File: config.mk
export PLATFORM = ihp-sg13g2
export DESIGN_NAME = vga_plot_arbiter
export DESIGN_NICKNAME = d
export VERILOG_FILES = /design/src/rtl/vga_pkg.sv /design/src/rtl/rr_pick.sv /design/src/rtl/vga_plot_arbiter.sv
export SDC_FILE = /design/constraint.sdc
export NUM_CORES = 1
export LEC_CHECK = 0
export BUFFER_PORTS_ARGS = -buffer_cell sg13g2_buf_2
export CAP_MARGIN = 0
export CORE_ASPECT_RATIO = 0.6
export CORE_MARGIN = 20
export CORE_UTILIZATION = 42
export CTS_BUF_LIST = sg13g2_buf_4 sg13g2_buf_8 sg13g2_buf_16
export CTS_CLUSTER_DIAMETER = 50
export CTS_CLUSTER_SIZE = 6
export DETAILED_ROUTE_END_ITERATION = 8
export GPL_TIMING_DRIVEN = 0
export PLACE_DENSITY = 0.78
export SLEW_MARGIN = 10
export SYNTH_ARGS = -nofsm -noshare
export SYNTH_HDL_FRONTEND = slang
export SYNTH_HIERARCHICAL = 1
export SYNTH_SLANG_ARGS = --single-unit
File: constraint.sdc
create_clock -name clk_i -period 1 [get_ports clk_i]
set_input_delay 0.05 -clock clk_i [delete_from_list [all_inputs] [get_ports clk_i]]
set_output_delay 0.05 -clock clk_i [all_outputs]
set_load 0.03 [all_outputs]
File: src/rtl/vga_pkg.sv
// Shared types and widths for the VGA plot arbiter and related drawing-engine logic.
package vga_pkg;

   typedef enum logic [1:0] {
      IDLE,
      RUN,
      REL
   } arb_state_t;

   localparam int unsigned VGA_XW    = 8;
   localparam int unsigned VGA_YW    = 7;
   localparam int unsigned VGA_CW    = 3;
   localparam int unsigned SCR_W_DEF = 160;
   localparam int unsigned SCR_H_DEF = 120;

endpackage

File: src/rtl/rr_pick.sv
// Combinational round-robin picker: first set request after rr_ptr_i, wrapping at N_ENG.
module rr_pick
   import vga_pkg::*;
#(
   parameter int unsigned N_ENG = 3
) (
   input  logic [N_ENG-1:0] req_i,
   input  logic [2:0]       rr_ptr_i,
   output logic [2:0]       winner_o,
   output logic             valid_o
);

   logic [7:0] req_pad;

   // Scan from farthest to nearest so the nearest requester after the pointer wins last.
   always_comb begin
      logic [2:0] idx;
      req_pad  = 8'(req_i);
      winner_o = '0;
      valid_o  = 1'b0;
      idx      = '0;
      for (int k = N_ENG; k >= 1; k--) begin
         idx = 3'((int'(rr_ptr_i) + k) % N_ENG);
         if (req_pad[idx]) begin
            winner_o = idx;
            valid_o  = 1'b1;
         end
      end
   end

endmodule

File: src/rtl/vga_plot_arbiter.sv
// Round-robin owner of the VGA adapter pixel port for N_ENG start/done drawing engines.
// Define VGA_CLIP_EN to suppress forwarded plots that fall outside SCR_W x SCR_H.
module vga_plot_arbiter
   import vga_pkg::*;
#(
   parameter int unsigned N_ENG = 3,
   parameter int unsigned SCR_W = SCR_W_DEF,
   parameter int unsigned SCR_H = SCR_H_DEF
) (
   input  logic                     clk_i,
   input  logic                     rst_i,
   input  logic [N_ENG-1:0]         req_i,
   output logic [N_ENG-1:0]         ack_o,
   output logic                     aborted_o,
   output logic [N_ENG-1:0]         eng_start_o,
   input  logic [N_ENG-1:0]         eng_done_i,
   input  logic [N_ENG*VGA_XW-1:0]  eng_x_i,
   input  logic [N_ENG*VGA_YW-1:0]  eng_y_i,
   input  logic [N_ENG*VGA_CW-1:0]  eng_colour_i,
   input  logic [N_ENG-1:0]         eng_plot_i,
   output logic [VGA_XW-1:0]        vga_x_o,
   output logic [VGA_YW-1:0]        vga_y_o,
   output logic [VGA_CW-1:0]        vga_colour_o,
   output logic                     vga_plot_o,
   output logic                     busy_o,
   output logic [2:0]               grant_id_o
);

`ifdef VGA_CLIP_EN
   localparam bit ClipEn = 1'b1;
`else
   localparam bit ClipEn = 1'b0;
`endif

   arb_state_t        state_q, state_d;
   logic [2:0]        rr_ptr_q, rr_ptr_d;
   logic [2:0]        grant_q, grant_d;
   logic              ack_pend_q, ack_pend_d;
   logic [VGA_XW-1:0] vga_x_q, vga_x_d;
   logic [VGA_YW-1:0] vga_y_q, vga_y_d;
   logic [VGA_CW-1:0] vga_c_q, vga_c_d;
   logic              vga_plot_q, vga_plot_d;

   logic [2:0]        winner;
   logic              winner_vld;
   logic [VGA_XW-1:0] x_sel;
   logic [VGA_YW-1:0] y_sel;
   logic [VGA_CW-1:0] c_sel;
   logic              plot_sel, done_sel, req_sel, on_screen;

   rr_pick #(
      .N_ENG (N_ENG)
   ) u_rr_pick (
      .req_i    (req_i),
      .rr_ptr_i (rr_ptr_q),
      .winner_o (winner),
      .valid_o  (winner_vld)
   );

   // Granted engine's view; other engines' strobes and dones never reach the FSM.
   always_comb begin
      x_sel    = '0;
      y_sel    = '0;
      c_sel    = '0;
      plot_sel = 1'b0;
      done_sel = 1'b0;
      req_sel  = 1'b0;
      for (int i = 0; i < N_ENG; i++) begin
         if (grant_q == 3'(i)) begin
            x_sel    = eng_x_i[i*VGA_XW +: VGA_XW];
            y_sel    = eng_y_i[i*VGA_YW +: VGA_YW];
            c_sel    = eng_colour_i[i*VGA_CW +: VGA_CW];
            plot_sel = eng_plot_i[i];
            done_sel = eng_done_i[i];
            req_sel  = req_i[i];
         end
      end
      on_screen = (32'(x_sel) < SCR_W) && (32'(y_sel) < SCR_H);
   end

   always_comb begin
      state_d    = state_q;
      rr_ptr_d   = rr_ptr_q;
      grant_d    = grant_q;
      ack_pend_d = ack_pend_q;
      unique case (state_q)
         IDLE: begin
            if (winner_vld) begin
               grant_d  = winner;
               rr_ptr_d = winner;
               state_d  = RUN;
            end
         end
         RUN: begin
            if (done_sel) begin
               ack_pend_d = 1'b1;
               state_d    = REL;
            end else if (!req_sel) begin
               ack_pend_d = 1'b0;
               state_d    = REL;
            end
         end
         REL:     state_d = IDLE;
         default: state_d = IDLE;
      endcase
   end

   always_comb begin
      vga_x_d    = vga_x_q;
      vga_y_d    = vga_y_q;
      vga_c_d    = vga_c_q;
      vga_plot_d = 1'b0;
      if (state_q == RUN) begin
         vga_x_d    = x_sel;
         vga_y_d    = y_sel;
         vga_c_d    = c_sel;
         vga_plot_d = plot_sel && (!ClipEn || on_screen);
      end
   end

   always_ff @(posedge clk_i) begin
      if (rst_i) begin
         state_q    <= IDLE;
         rr_ptr_q   <= 3'(N_ENG - 1);
         grant_q    <= '0;
         ack_pend_q <= 1'b0;
         vga_x_q    <= '0;
         vga_y_q    <= '0;
         vga_c_q    <= '0;
         vga_plot_q <= 1'b0;
      end else begin
         state_q    <= state_d;
         rr_ptr_q   <= rr_ptr_d;
         grant_q    <= grant_d;
         ack_pend_q <= ack_pend_d;
         vga_x_q    <= vga_x_d;
         vga_y_q    <= vga_y_d;
         vga_c_q    <= vga_c_d;
         vga_plot_q <= vga_plot_d;
      end
   end

   always_comb begin
      eng_start_o = '0;
      ack_o       = '0;
      for (int i = 0; i < N_ENG; i++) begin
         if (grant_q == 3'(i)) begin
            eng_start_o[i] = (state_q == RUN);
            ack_o[i]       = (state_q == REL) && ack_pend_q;
         end
      end
      aborted_o = (state_q == REL) && !ack_pend_q;
   end

   assign busy_o       = (state_q != IDLE);
   assign grant_id_o   = grant_q;
   assign vga_x_o      = vga_x_q;
   assign vga_y_o      = vga_y_q;
   assign vga_colour_o = vga_c_q;
   assign vga_plot_o   = vga_plot_q;

endmodule
# Yosys cells after proc, flatten, opt, wreduce, memory -nomap -nowiden
# Index checks and enable logic that the tools add are counted.
dict set report op_classes {
  addsub 3
  div 3
  magnitude_cmp 3
  n_eq_ne 7
  mux 42
  bitwise_logic 1
  n_reduce_logical 10
}
# operator count
set op_table {}
lappend op_table {{$mod A32 B2 Y32 const B} 3}
lappend op_table {{$mux W8} 3}
lappend op_table {{$mux W1} 23}
lappend op_table {{$mux W7} 3}
lappend op_table {{$mux W3} 6}
lappend op_table {{$lt A3 B4 Y1 const B} 3}
lappend op_table {{$bmux W1 S3} 3}
lappend op_table {{$add A3 B2 Y4 const B} 2}
lappend op_table {{$mux W2} 3}
lappend op_table {{$reduce_and A2 Y1} 3}
lappend op_table {{$add A3 B1 Y4 const B} 1}
lappend op_table {{$pmux W2 S2} 1}
lappend op_table {{$eq A3 B1 Y1 const B} 1}
lappend op_table {{$eq A3 B2 Y1 const B} 1}
lappend op_table {{$logic_not A3 Y1} 1}
lappend op_table {{$ne A3 B3 Y1 const B} 1}
lappend op_table {{$eq A2 B1 Y1 const B} 1}
lappend op_table {{$eq A2 B2 Y1 const B} 1}
lappend op_table {{$logic_and A1 B1 Y1} 2}
lappend op_table {{$logic_not A2 Y1} 1}
lappend op_table {{$ne A2 B1 Y1 const B} 1}
lappend op_table {{$ne A2 B2 Y1 const B} 1}
lappend op_table {{$reduce_bool A2 Y1} 1}
lappend op_table {{$reduce_or A2 Y1} 1}
lappend op_table {{2 further kinds} 2}
dict set report word_totals {
  regBits 28
  in_bits 65
  out_inout_bits 30
  wordCells 77
}

# Depth between registers and ports, before layout
# Gate-level depths: netlist of run 1.
dict set report depth {
  word_depth 9
  depth_mapped 6
}

# Hierarchy
# The synthesis of run 1 kept the hierarchy.
# mod instances cells_per_inst area_per_inst_um2 seq_area_each_um2
set by_module_without_submodules {}
lappend by_module_without_submodules {vga_plot_arbiter 1 164 2724.1 1273.7}
lappend by_module_without_submodules {rr_pick 1 17 165.1 0.0}

# Least setup slack after synthesis of run 1
# No wires, ideal clock.
dict set report synth_path {
  path_kind {register to register}
  start {register grant_q[1], in the netlist grant_id_o[1]}
  end {register vga_x_q[1], in the netlist vga_x_o[1]}
  arrival_time_ns 1.044
  required_ns 0.874
  setup_slack_ns -0.170
  stages_incl_launch_ff 5
  n_path_buf 1
  path_cell_list {dfrbpq_1 > buf_4 > nor4_2 > a22oi_1 > a21oi_1}
}
dict set report synth_between {
  elab_chain_len 4
}
# element line
set synth_lines {}
lappend synth_lines {{start: declaration} vga_plot_arbiter.sv:37} ;# logic [2:0] grant_q, grant_d;
lappend synth_lines {{start signal: assignment} vga_plot_arbiter.sv:134} ;# grant_q <= grant_d;
lappend synth_lines {{$logic_not A3 Y1} vga_plot_arbiter.sv:69} ;# if (grant_q == 3'(i)) begin
lappend synth_lines {{$mux W8 (2 in series)} vga_plot_arbiter.sv:69}
lappend synth_lines {{$mux W8 (*)} vga_plot_arbiter.sv:69}
lappend synth_lines {{end signal: assignment} vga_plot_arbiter.sv:136} ;# vga_x_q <= vga_x_d;
lappend synth_lines {{end: declaration} vga_plot_arbiter.sv:39} ;# logic [VGA_XW-1:0] vga_x_q, vga_x_d;
# Every way passes the cells marked *; elsewhere a longest branch is shown, timed or not.
# A chain may end at the register's enable or synchronous reset.

==> impl_metrics.csv, run 1 <==
group,metric,value,unit
timing,period_share,107,%
setup_path,worst-r2r-cell-count,7,
detailed_routing,postRouteWirelength,9130,um
min_path,hold_path_depth,3,
global_route,grt_usage,7.80,%
timing,drv_fanout,0,
detailed_routing,wl_metal4,317,um
floorplan,io_pins,95,
yosys,yosys_warnings,4,
clock_tree,cts_buffers,5,
yosys,synth_top_area_share,44.1,%
timing,rsz0062_at_grt,"yes",
setup_path,crit_type,"flip-flop to flip-flop",
floorplan,start_util,44.8,%
setup_path,cp.arrival,1140,ps
floorplan,die_w,147,um
floorplan,dieArea,0.0153,mm^2
job,cap_violations,0,
timing,worstMarginPinSlew,220,ps
clock_tree,cts_buffer_depth,2,
setup_path,critPathTopFamily,"buffers and inverters",
min_path,hp-class,"primary input to flip-flop",
detailed_routing,vias,1862,
floorplan,dieHeight,104,um
power,power,3.03,mW
yosys,synth_cell_types,29,
finish,diodes,0,
floorplan,core_area,0.00644,mm^2
setup_path,reg2reg_from,"rr_ptr_q[0]",
detailed_routing,drc,0,
global_route,antenna_found_initial,0,
setup_path,worst-path-buf-inv,3,
power,cellLeakagePower,148,nW
timing,final.min_clock_period,1070,ps
placed_design,numPortBuffers,94,
placed_design,dp_hpwl,7260,um
finish,finalInstanceArea,0.00470,mm^2
finish,area_growth,62.8,%
finish,nets,409,
detailed_routing,ant_nets,0,
global_route,grt_first_pass_wirelength,13200,um
power,power-per-cell-area,644,mW/mm^2
clock_tree,ctsHtreeMaxLevel,2,
global_route,grt_max_degree,9,
placed_design,gp_congestion,0.563,
setup_path,slowest_stage,"dfrbpq_2",
min_path,whs_endpoint,"vga_y_o[4]",
timing,max_freq,930,MHz
floorplan,num_rows,16,
setup_path,reg2reg_slack,-70,ps
yosys,seq_area_frac_synth,44.1,%
clock_tree,clock_sinks,26,
timing,hold_viol,0,
setup_path,crit_fanout,8,
timing,drv_slew,0,
setup_path,critPathLaunchType,"flip-flop",
detailed_routing,drt_iter0_markers,125,
detailed_routing,metal2_length,4870,um
outcome,violations,"setup timing",
setup_path,worstPathCellList,"buf_8, nor2b_2, buf_2, buf_8, a22oi_1, o21ai_1, nor2b_2",
timing,setup_viol,20,
timing,relSlewSlack,91.2,%
setup_path,cp-end-kind,"flip-flop",
finish,final_core_util,73.0,%
detailed_routing,route.metal3.wl,3940,um
clock_tree,cts_tree,"built",
clock_tree,path_clk_slew,50,ps
yosys,synth_area,0.00289,mm^2
detailed_routing,wire_per_inst,26.5,um
placed_design,place_area,0.00404,mm^2
clock_tree,cts-root-buf,"buf_4",
outcome,outcome,"complete, but fails checks",
timing,finalClockSkew,3.31,ps
setup_path,required,1070,ps
clock_tree,clk_latency,190,ps
timing,hold_ws,33.8,ps
yosys,synth_top_cell_by_area,"dfrbpq_1",
finish,drive_gt1_share,43.6,%
global_route,grt_pass1_vias,1871,
power,max-vdd-ir-drop,7.70,mV
global_route,grt_overflow,0,
timing,worst_slack,-74.8,ps
yosys,synthCells,181,
placed_design,post-place-ws,-310,ps
setup_path,r2r_end,"vga_colour_o[1]",
yosys,avgSynthCellArea,16.0,um^2
yosys,synth_seq_cells,26,
yosys,synth_area_leaders,"dfrbpq_1 (44%), a22oi_1 (11%), mux2_1 (8.8%), a21oi_1 (5.0%), nor2b_1 (4.4%)",
detailed_routing,drt_first_pass_iters,4,
detailed_routing,viasPerCell,5.41,
floorplan,taps,0,
setup_path,worst_path_largest_cell_delay,200,ps
min_path,min_from,"eng_y_i[18]",
## worst max-delay path by stage
stage / start / endpoint / slack, ps / cells after the start
2_1_floorplan: grant_id_o[1] / vga_x_o[1] / -130 / 4
3_3_place_gp: rr_ptr_q[0] / vga_x_o[5] / -130 / 5
3_5_place_dp: state_q[1] / vga_colour_o[0] / -310 / 8
4_1_cts: rr_ptr_q[2] / vga_x_o[5] / -20 / 6
5_1_grt: rr_ptr_q[0] / vga_colour_o[0] / -130 / 8
6_report: rr_ptr_q[0] / vga_colour_o[1] / -70 / 7
## cell families after synthesis
group	after synthesis	synth area share, %
other cells	2	0.502
compound gates	58	20.1
mux	14	8.79
flops	26	44.1
buf+inv	21	6.97
simple gates	60	19.5
## cells in the final DEF, fill, tap and decap left out, types with 2 or more instances in the layout
cell type  count
nor2b_1       10
buf_2         96
nand2_1       14
dfrbpq_1      21
buf_16         3
buf_1         28
nor3_1         4
a21oi_1       14
dfrbpq_2       5
inv_1          6
buf_4         10
mux2_1        14
nand2b_1       2
buf_8         15
a22oi_1       29
nor4_2         4
nor2_2         2
nand2_2        4
nor2_1         4
a21oi_2        2
o21ai_1       12
nor2b_2        6
tiehi         26
nand3_1        3
## Yosys cell counts
cell / count
a22oi_1: 29
dfrbpq_1: 26
nand2_1: 17
a21oi_1: 16
mux2_1: 14
nor2b_1: 14
o21ai_1: 12
buf_1: 8
nor2_1: 6
buf_2: 4
inv_1: 4
nor3_1: 4
buf_4: 3
nand3_1: 3
nor4_1: 3
and3_1: 2
nand2b_1: 2
nor2b_2: 2
nor4_2: 2
a21o_1: 1
and2_1: 1
and4_1: 1
buf_8: 1
inv_8: 1
nand2_2: 1
nand2b_2: 1
or3_1: 1
tiehi: 1
tielo: 1
## metal layers
metal	share of wire, %	GRT usage, %	vias up
Metal3	43	12.7	62
Metal5	0	0	-
Metal2	53	19.3	822
Metal4	3.5	0	0
Metal1	-	-	978
## flip-flops by register name (all words and copies together), names as in the netlist
| register | cells |
|---|---|
| grant_id_o | 1 |
| ack_pend_q | 1 |
| vga_plot_o | 1 |
| vga_y_o | 7 |
| state_q | 2 |
| rr_ptr_q | 3 |
| vga_x_o | 8 |
| vga_colour_o | 3 |
## per-stage QoR
stage / cells / TNS (ps)
2_1_floorplan: 206 / -1040
5_1_grt: 344 / -1870
6_report: 344 / -503
3_5_place_dp: 314 / -5430
3_3_place_gp: 300 / -1770
4_1_cts: 337 / -71.5
## timing repair
item / in CTS / in global routing
resized for setup: 46 / 19
pin swaps: 13 / 15
setup buffers: 17 / 8
hold buffers: 0 / 0
endpoints found under the setup margin: 29 / 29
## power breakdown
part	total, mW	switching [mW]	internal (mW)
Combinational	1.01	0.495	0.517
Sequential	1.60	0.0420	1.55
Clock	0.421	0.230	0.191
## cell type report
class                           count  area, um^2
Multi-Input combinational cell    132        1470
Clock inverter                      2        10.9
Timing Repair Buffer              132        1400
Tie cell                           27         196
Fill cell                         313        1740
Clock buffer                        5        72.6
Buffer                             15         240
Sequential cell                    26        1280
Inverter                            5        39.9
## tightest hold or removal path, delay by kind of cell
| kind | cells | cell delay [ps] |
|---|---|---|
| compound gates | 1 | 50 |
| buf+inv | 1 | 60 |
| simple gates | 1 | 30 |
(Power assumes the default switching activity.)
==> inputs of run 2 (changes only) <==
Settings changed: BUFFER_PORTS_ARGS -buffer_cell sg13g2_buf_2 to not set, CORE_ASPECT_RATIO 0.6 to not set, CORE_UTILIZATION 42 to 56, DONT_BUFFER_PORTS set to 1, MAX_ROUTING_LAYER set to Metal4.
==> run 2 against run 1 <==
Effect of this change: the run still ends with setup timing unresolved; setup slack got worse by 280 ps; combinational power fell by 31%; non-clock buffer count fell by 101; clock power hardly changed; global-route usage increased by 5.1 points; critical path type unchanged; largest cell class is now multi-input gates; largest power group unchanged.
==> impl_metrics.csv, run 2 (synthesis gave the netlist of run 1 again) <==
group,metric,value,unit
outcome,outcome,"complete, but fails checks",
outcome,violations,"setup timing",
clock_tree,cts-root-buf,"buf_4",
floorplan,num_rows,18,
finish,multiInputGateArea,0.00148,mm^2
floorplan,core_area,0.00487,mm^2
finish,layout_common_cells,"a22oi_1 (29), tiehi (26), dfrbpq_1 (22)",
detailed_routing,viasPerCell,6.92,
placed_design,dp_hpwl,6560,um
power,pwr-share-seq,60.1,%
timing,worstMarginPinSlew,616,ps
detailed_routing,wire_per_inst,36.1,um
timing,period_share,135,%
clock_tree,cts_buffers,5,
detailed_routing,ant_nets,0,
clock_tree,cts_buffer_depth,2,
finish,fillers,179,
setup_path,worst_path_largest_cell_delay,520,ps
finish,area.sequential,0.00128,mm^2
clock_tree,clk_latency,200,ps
finish,mostFrequentLayoutCell,"a22oi_1",
detailed_routing,drc,0,
setup_path,critPathLaunchType,"flip-flop",
power,max-vdd-ir-drop,4.06,mV
setup_path,required,1060,ps
global_route,grt_overflow,0,
clock_tree,cts_tree,"built",
timing,drv_slew,0,
setup_path,cp.arrival,1420,ps
floorplan,start_util,59.4,%
finish,area_growth,32.7,%
timing,final.min_clock_period,1350,ps
detailed_routing,postRouteWirelength,8880,um
min_path,min_from,"eng_y_i[0]",
global_route,grt_first_pass_wirelength,12200,um
clock_tree,clock_sinks,26,
placed_design,numPortBuffers,0,
finish,largest_reg_flops,8,
setup_path,worstPathCellList,"buf_8, nor4_2, a22oi_1, a21oi_1",
floorplan,die_w,112,um
floorplan,io_pins,95,
setup_path,slowest_stage,"nor4_2",
setup_path,crit_type,"flip-flop to flip-flop",
finish,diodes,0,
job,cap_violations,0,
timing,worst_slack,-355,ps
timing,relSlewSlack,75.4,%
timing,finalClockSkew,5.11,ps
placed_design,gp_congestion,0.706,
timing,setup_viol,29,
power,cellLeakagePower,100,nW
floorplan,dieArea,0.0125,mm^2
timing,hold_viol,0,
finish,nets,310,
placed_design,place_area,0.00317,mm^2
power,power,2.81,mW
timing,drv_fanout,0,
setup_path,critPathTopFamily,"simple AND/OR/NAND/NOR gates",
global_route,grt_usage,12.9,%
power,pwr-share-comb,24.9,%
finish,drive_gt1_share,19.1,%
global_route,grt_pass1_vias,1620,
detailed_routing,vias,1703,
min_path,hp-class,"primary input to flip-flop",
power,power_switching,720,uW
finish,final_core_util,78.8,%
floorplan,dieHeight,112,um
clock_tree,path_clk_slew,50,ps
setup_path,worst-path-buf-inv,1,
setup_path,cp-end-kind,"flip-flop",
power,power-per-cell-area,732,mW/mm^2
power,internal_power,2.09,mW
clock_tree,ctsHtreeMaxLevel,2,
timing,max_freq,738,MHz
power,switching_share,25.6,%
finish,finalInstanceArea,0.00384,mm^2
global_route,antenna_found_initial,0,
floorplan,taps,0,
setup_path,reg2reg_from,"grant_id_o[1]",
setup_path,crit_fanout,6,
global_route,grt_max_degree,11,
power,p_clk_share,15.0,%
detailed_routing,drt_first_pass_iters,4,
setup_path,startpoint,"grant_id_o[1]",
timing,rsz0062_at_grt,"yes",
detailed_routing,drt_iter0_markers,134,
run 2: changes by cell type in the layout (fill, tap and decap cells not counted), moves of 2 or more:
cell / previous run / this run
nand2_1: 14 / 17
nand2_2: 4 / 1
buf_2: 96 / 6
a21oi_1: 14 / 16
buf_8: 15 / 6
dlygate4sd3_1: 0 / 6
a21oi_2: 2 / 0
buf_1: 28 / 18
buf_16: 3 / 6
run 2: final cells by class:
type | instances | area share (%)
flip-flops and latches | 26 | 33.4
repair buffers | 30 | 14.6
clock inverters | 3 | 0.426
tie cells | 27 | 5.11
plain buffers | 16 | 5.11
inverters | 5 | 1.04
multi-input cells | 134 | 38.5
clock buffers | 5 | 1.89
run 2: path summary, 6_finish.rpt:
kind              slack, ps          to  cells after the start
hold / removal            6  vga_y_o[0]                      2
setup reg to reg       -350  vga_x_o[1]                      4
hold reg to reg         380  state_q[1]                      3
setup / recovery       -350  vga_x_o[1]                      4
run 2: timing repair:
item | 4_1_cts | 5_1_grt
hold endpoints to repair | 4 | 1
hold buffers | 5 | 1
endpoints found under the setup margin | 28 | 31
setup buffers | 7 | 5
pin swaps | 10 | 14
resized for setup | 35 | 17
gates cloned | 2 | 0
run 2: power groups by stage:
stage	logic, mW	clock network [mW]	registers [mW]
after floorplan	0.405	0	1.68
after global placement	0.469	0	1.70
after detailed placement	0.514	0	1.71
after CTS	0.613	0.430	1.69
after global routing	0.745	0.463	1.69
final	0.700	0.421	1.69
run 2: routing by layer:
metal	track usage, %	vias up	routed length (um)
Metal5	-	-	0
Metal4	1.02	0	908
Metal3	11.7	122	3260
Metal2	26.3	795	4710
Metal1	-	786	-
run 2: stage by stage:
stage / instances / TNS, ps / hold WS (ps) / worst slack, ps
floorplan: 206 / -1040 / 160 / -130
global placement: 206 / -3590 / 165 / -303
detailed placement: 218 / -7800 / 180 / -510
CTS: 240 / -5220 / 2.26 / -337
global route: 246 / -7500 / 3.82 / -423
finish: 246 / -5780 / 6.19 / -355
==> inputs of run 3 (changes only) <==
Settings changed: SYNTH_HIERARCHICAL 1 to not set.
==> run 3 against run 2 <==
Effect of this change: global-route usage down 1.2 points; sequential power is 2% lower; die area shrank 2.0%; non-clock buffer count unchanged; wire length down 14%; maximum frequency up 26%; first-iteration DRC count is 13% lower; the run still ends with setup timing unresolved; synthesized area is 3.1% lower; clock skew hardly changed; critical endpoint is now ack_o[1]; synthesized cell count down 9.9%; register-to-register slack better by 300 ps; sequential cell count is 1 lower.
==> impl_metrics.csv, run 3 <==
group,metric,value,unit
yosys,synth_seq_cells,25,
yosys,yosys_warnings,1,
clock_tree,ctsHtreeMaxLevel,2,
finish,final_core_util,76.7,%
global_route,grt_usage,11.6,%
clock_tree,cts-root-buf,"buf_4",
yosys,synth_area,0.00280,mm^2
yosys,avgSynthCellArea,17.2,um^2
detailed_routing,drt_first_pass_iters,4,
power,power,2.63,mW
yosys,synth_top_cell_by_area,"dfrbpq_1",
min_path,min_from,"eng_y_i[13]",
global_route,grt_max_degree,9,
timing,drv_slew,0,
clock_tree,cts_buffer_depth,2,
yosys,synth_simple_gate_area_share,20.1,%
setup_path,startpoint,"grant_id_o[1]",
floorplan,dieArea,0.0123,mm^2
global_route,grt_pass1_vias,1478,
clock_tree,cts_tree,"built",
setup_path,cp.arrival,1020,ps
clock_tree,clk_latency,200,ps
setup_path,reg2reg_from,"grant_id_o[1]",
yosys,synth_area_leaders,"dfrbpq_1 (44%), mux2_1 (14%), a221oi_1 (9.3%), nor3_1 (8.1%), nor2_1 (5.4%)",
timing,max_freq,930,MHz
yosys,yosys-top-cells-count,"dfrbpq_1 (25), nor3_1 (25), mux2_1 (21), nor2_1 (21), a221oi_1 (18)",
power,power-per-cell-area,714,mW/mm^2
yosys,seq_area_frac_synth,43.7,%
placed_design,numPortBuffers,0,
timing,setup_viol,19,
job,cap_violations,0,
global_route,antenna_found_initial,0,
floorplan,die_w,111,um
clock_tree,path_clk_slew,50,ps
detailed_routing,postRouteWirelength,7590,um
setup_path,critPathLaunchType,"flip-flop",
setup_path,crit_fanout,5,
detailed_routing,vias,1470,
detailed_routing,wire_per_inst,33.7,um
yosys,synth-main-ff-cell,"dfrbpq_1",
timing,hold_viol,0,
outcome,outcome,"complete, but fails checks",
finish,diodes,0,
yosys,muxShareOfSynthArea,13.6,%
floorplan,taps,0,
placed_design,gp_congestion,0.679,
detailed_routing,viasPerCell,6.53,
finish,nets,289,
yosys,synth_top_area_share,43.7,%
floorplan,start_util,58.4,%
power,cellLeakagePower,102,nW
yosys,synth-xor-area-share,0,%
timing,rsz0062_at_grt,"yes",
clock_tree,cts_buffers,5,
finish,drive_gt1_share,20.0,%
timing,period_share,107,%
timing,drv_fanout,0,
floorplan,dieHeight,111,um
yosys,synth_cell_types,25,
clock_tree,clock_sinks,25,
timing,finalClockSkew,5.48,ps
yosys,synth_comb_area_leader,"simple AND/OR/NAND/NOR gates",
setup_path,required,950,ps
outcome,violations,"setup timing",
detailed_routing,ant_nets,0,
timing,worst_slack,-74.9,ps
timing,worstMarginPinSlew,469,ps
floorplan,core_area,0.00480,mm^2
yosys,synth_compound_area_share,13.7,%
setup_path,crit_type,"flip-flop to output pin",
finish,mostFrequentLayoutCell,"tiehi",
timing,relSlewSlack,81.3,%
floorplan,num_rows,18,
yosys,synthCells,163,
finish,layout_common_cells,"tiehi (25), nor3_1 (22), mux2_1 (21), dfrbpq_1 (21), buf_1 (20)",
finish,largest_reg_flops,8,
min_path,hp-class,"primary input to flip-flop",
global_route,grt_first_pass_wirelength,10800,um
setup_path,cp-end-kind,"output pin",
finish,area_growth,31.4,%
detailed_routing,drc,0,
power,max-vdd-ir-drop,4.36,mV
global_route,grt_overflow,0,
placed_design,dp_hpwl,5940,um
timing,final.min_clock_period,1070,ps
detailed_routing,drt_iter0_markers,117,
placed_design,post-place-ws,-291,ps
floorplan,io_pins,95,
run 3: repair_timing:
item | CTS | global route
setup endpoints to repair | 29 | 30
setup buffers | 12 | 4
hold buffers | 3 | 0
gates resized for setup | 44 | 8
pin swaps | 22 | 19
endpoints found under the hold margin | 3 | 0
run 3: final timing paths:
| kind | endpoint | slack [ps] | cells after the start |
|---|---|---|---|
| max | ack_o[1] | -70 | 5 |
| min | vga_y_o[6] | 20 | 2 |
| max reg2reg | ack_pend_q | -50 | 6 |
| min reg2reg | state_q[0] | 390 | 2 |
run 3: where the power goes:
part | total, mW | internal, mW | switching (mW)
registers | 1.65 | 1.50 | 0.147
logic | 0.566 | 0.296 | 0.271
clock network | 0.415 | 0.194 | 0.221
run 3: layout make-up:
type | instances | area [um^2]
multi-input cells | 117 | 1380
flip-flops and latches | 25 | 1230
fillers | 206 | 1120
repair buffers | 31 | 528
plain buffers | 15 | 249
tie cells | 26 | 189
clock buffers | 5 | 72.6
inverters | 3 | 20.0
clock inverters | 3 | 16.3
run 3: kinds of logic after synthesis:
group | Yosys count
and+or+nand+nor | 65
AOI/OAI and AO/OA | 31
DFF | 25
muxes | 21
buffers and inverters | 19
other | 2
run 3: worst max-delay path, stage by stage (launching register included):
cell,delay [ps]
dfrbpq_2,250
buf_16,110
nor2b_2,100
buf_8,110
buf_16,70
nor2b_2,200
run 3: per-layer routing:
layer	up-vias	wire length, um	GRT usage, %
Metal1	719	-	-
Metal2	677	4230	23.1
Metal3	74	3020	11.7
Metal4	0	343	0.0395
Metal5	-	0	-
run 3: stage by stage:
step                      hold WS (ps)  setup TNS, ps  std cells  instance area, um^2
after CTS                         19.9           -117        222                 3560
after global placement             171           -481        187                 2980
after global routing              15.6          -2110        225                 3680
after floorplan                    161              0        187                 2980
final                             19.4           -608        225                 3680
after detailed placement           175          -4600        199                 3060
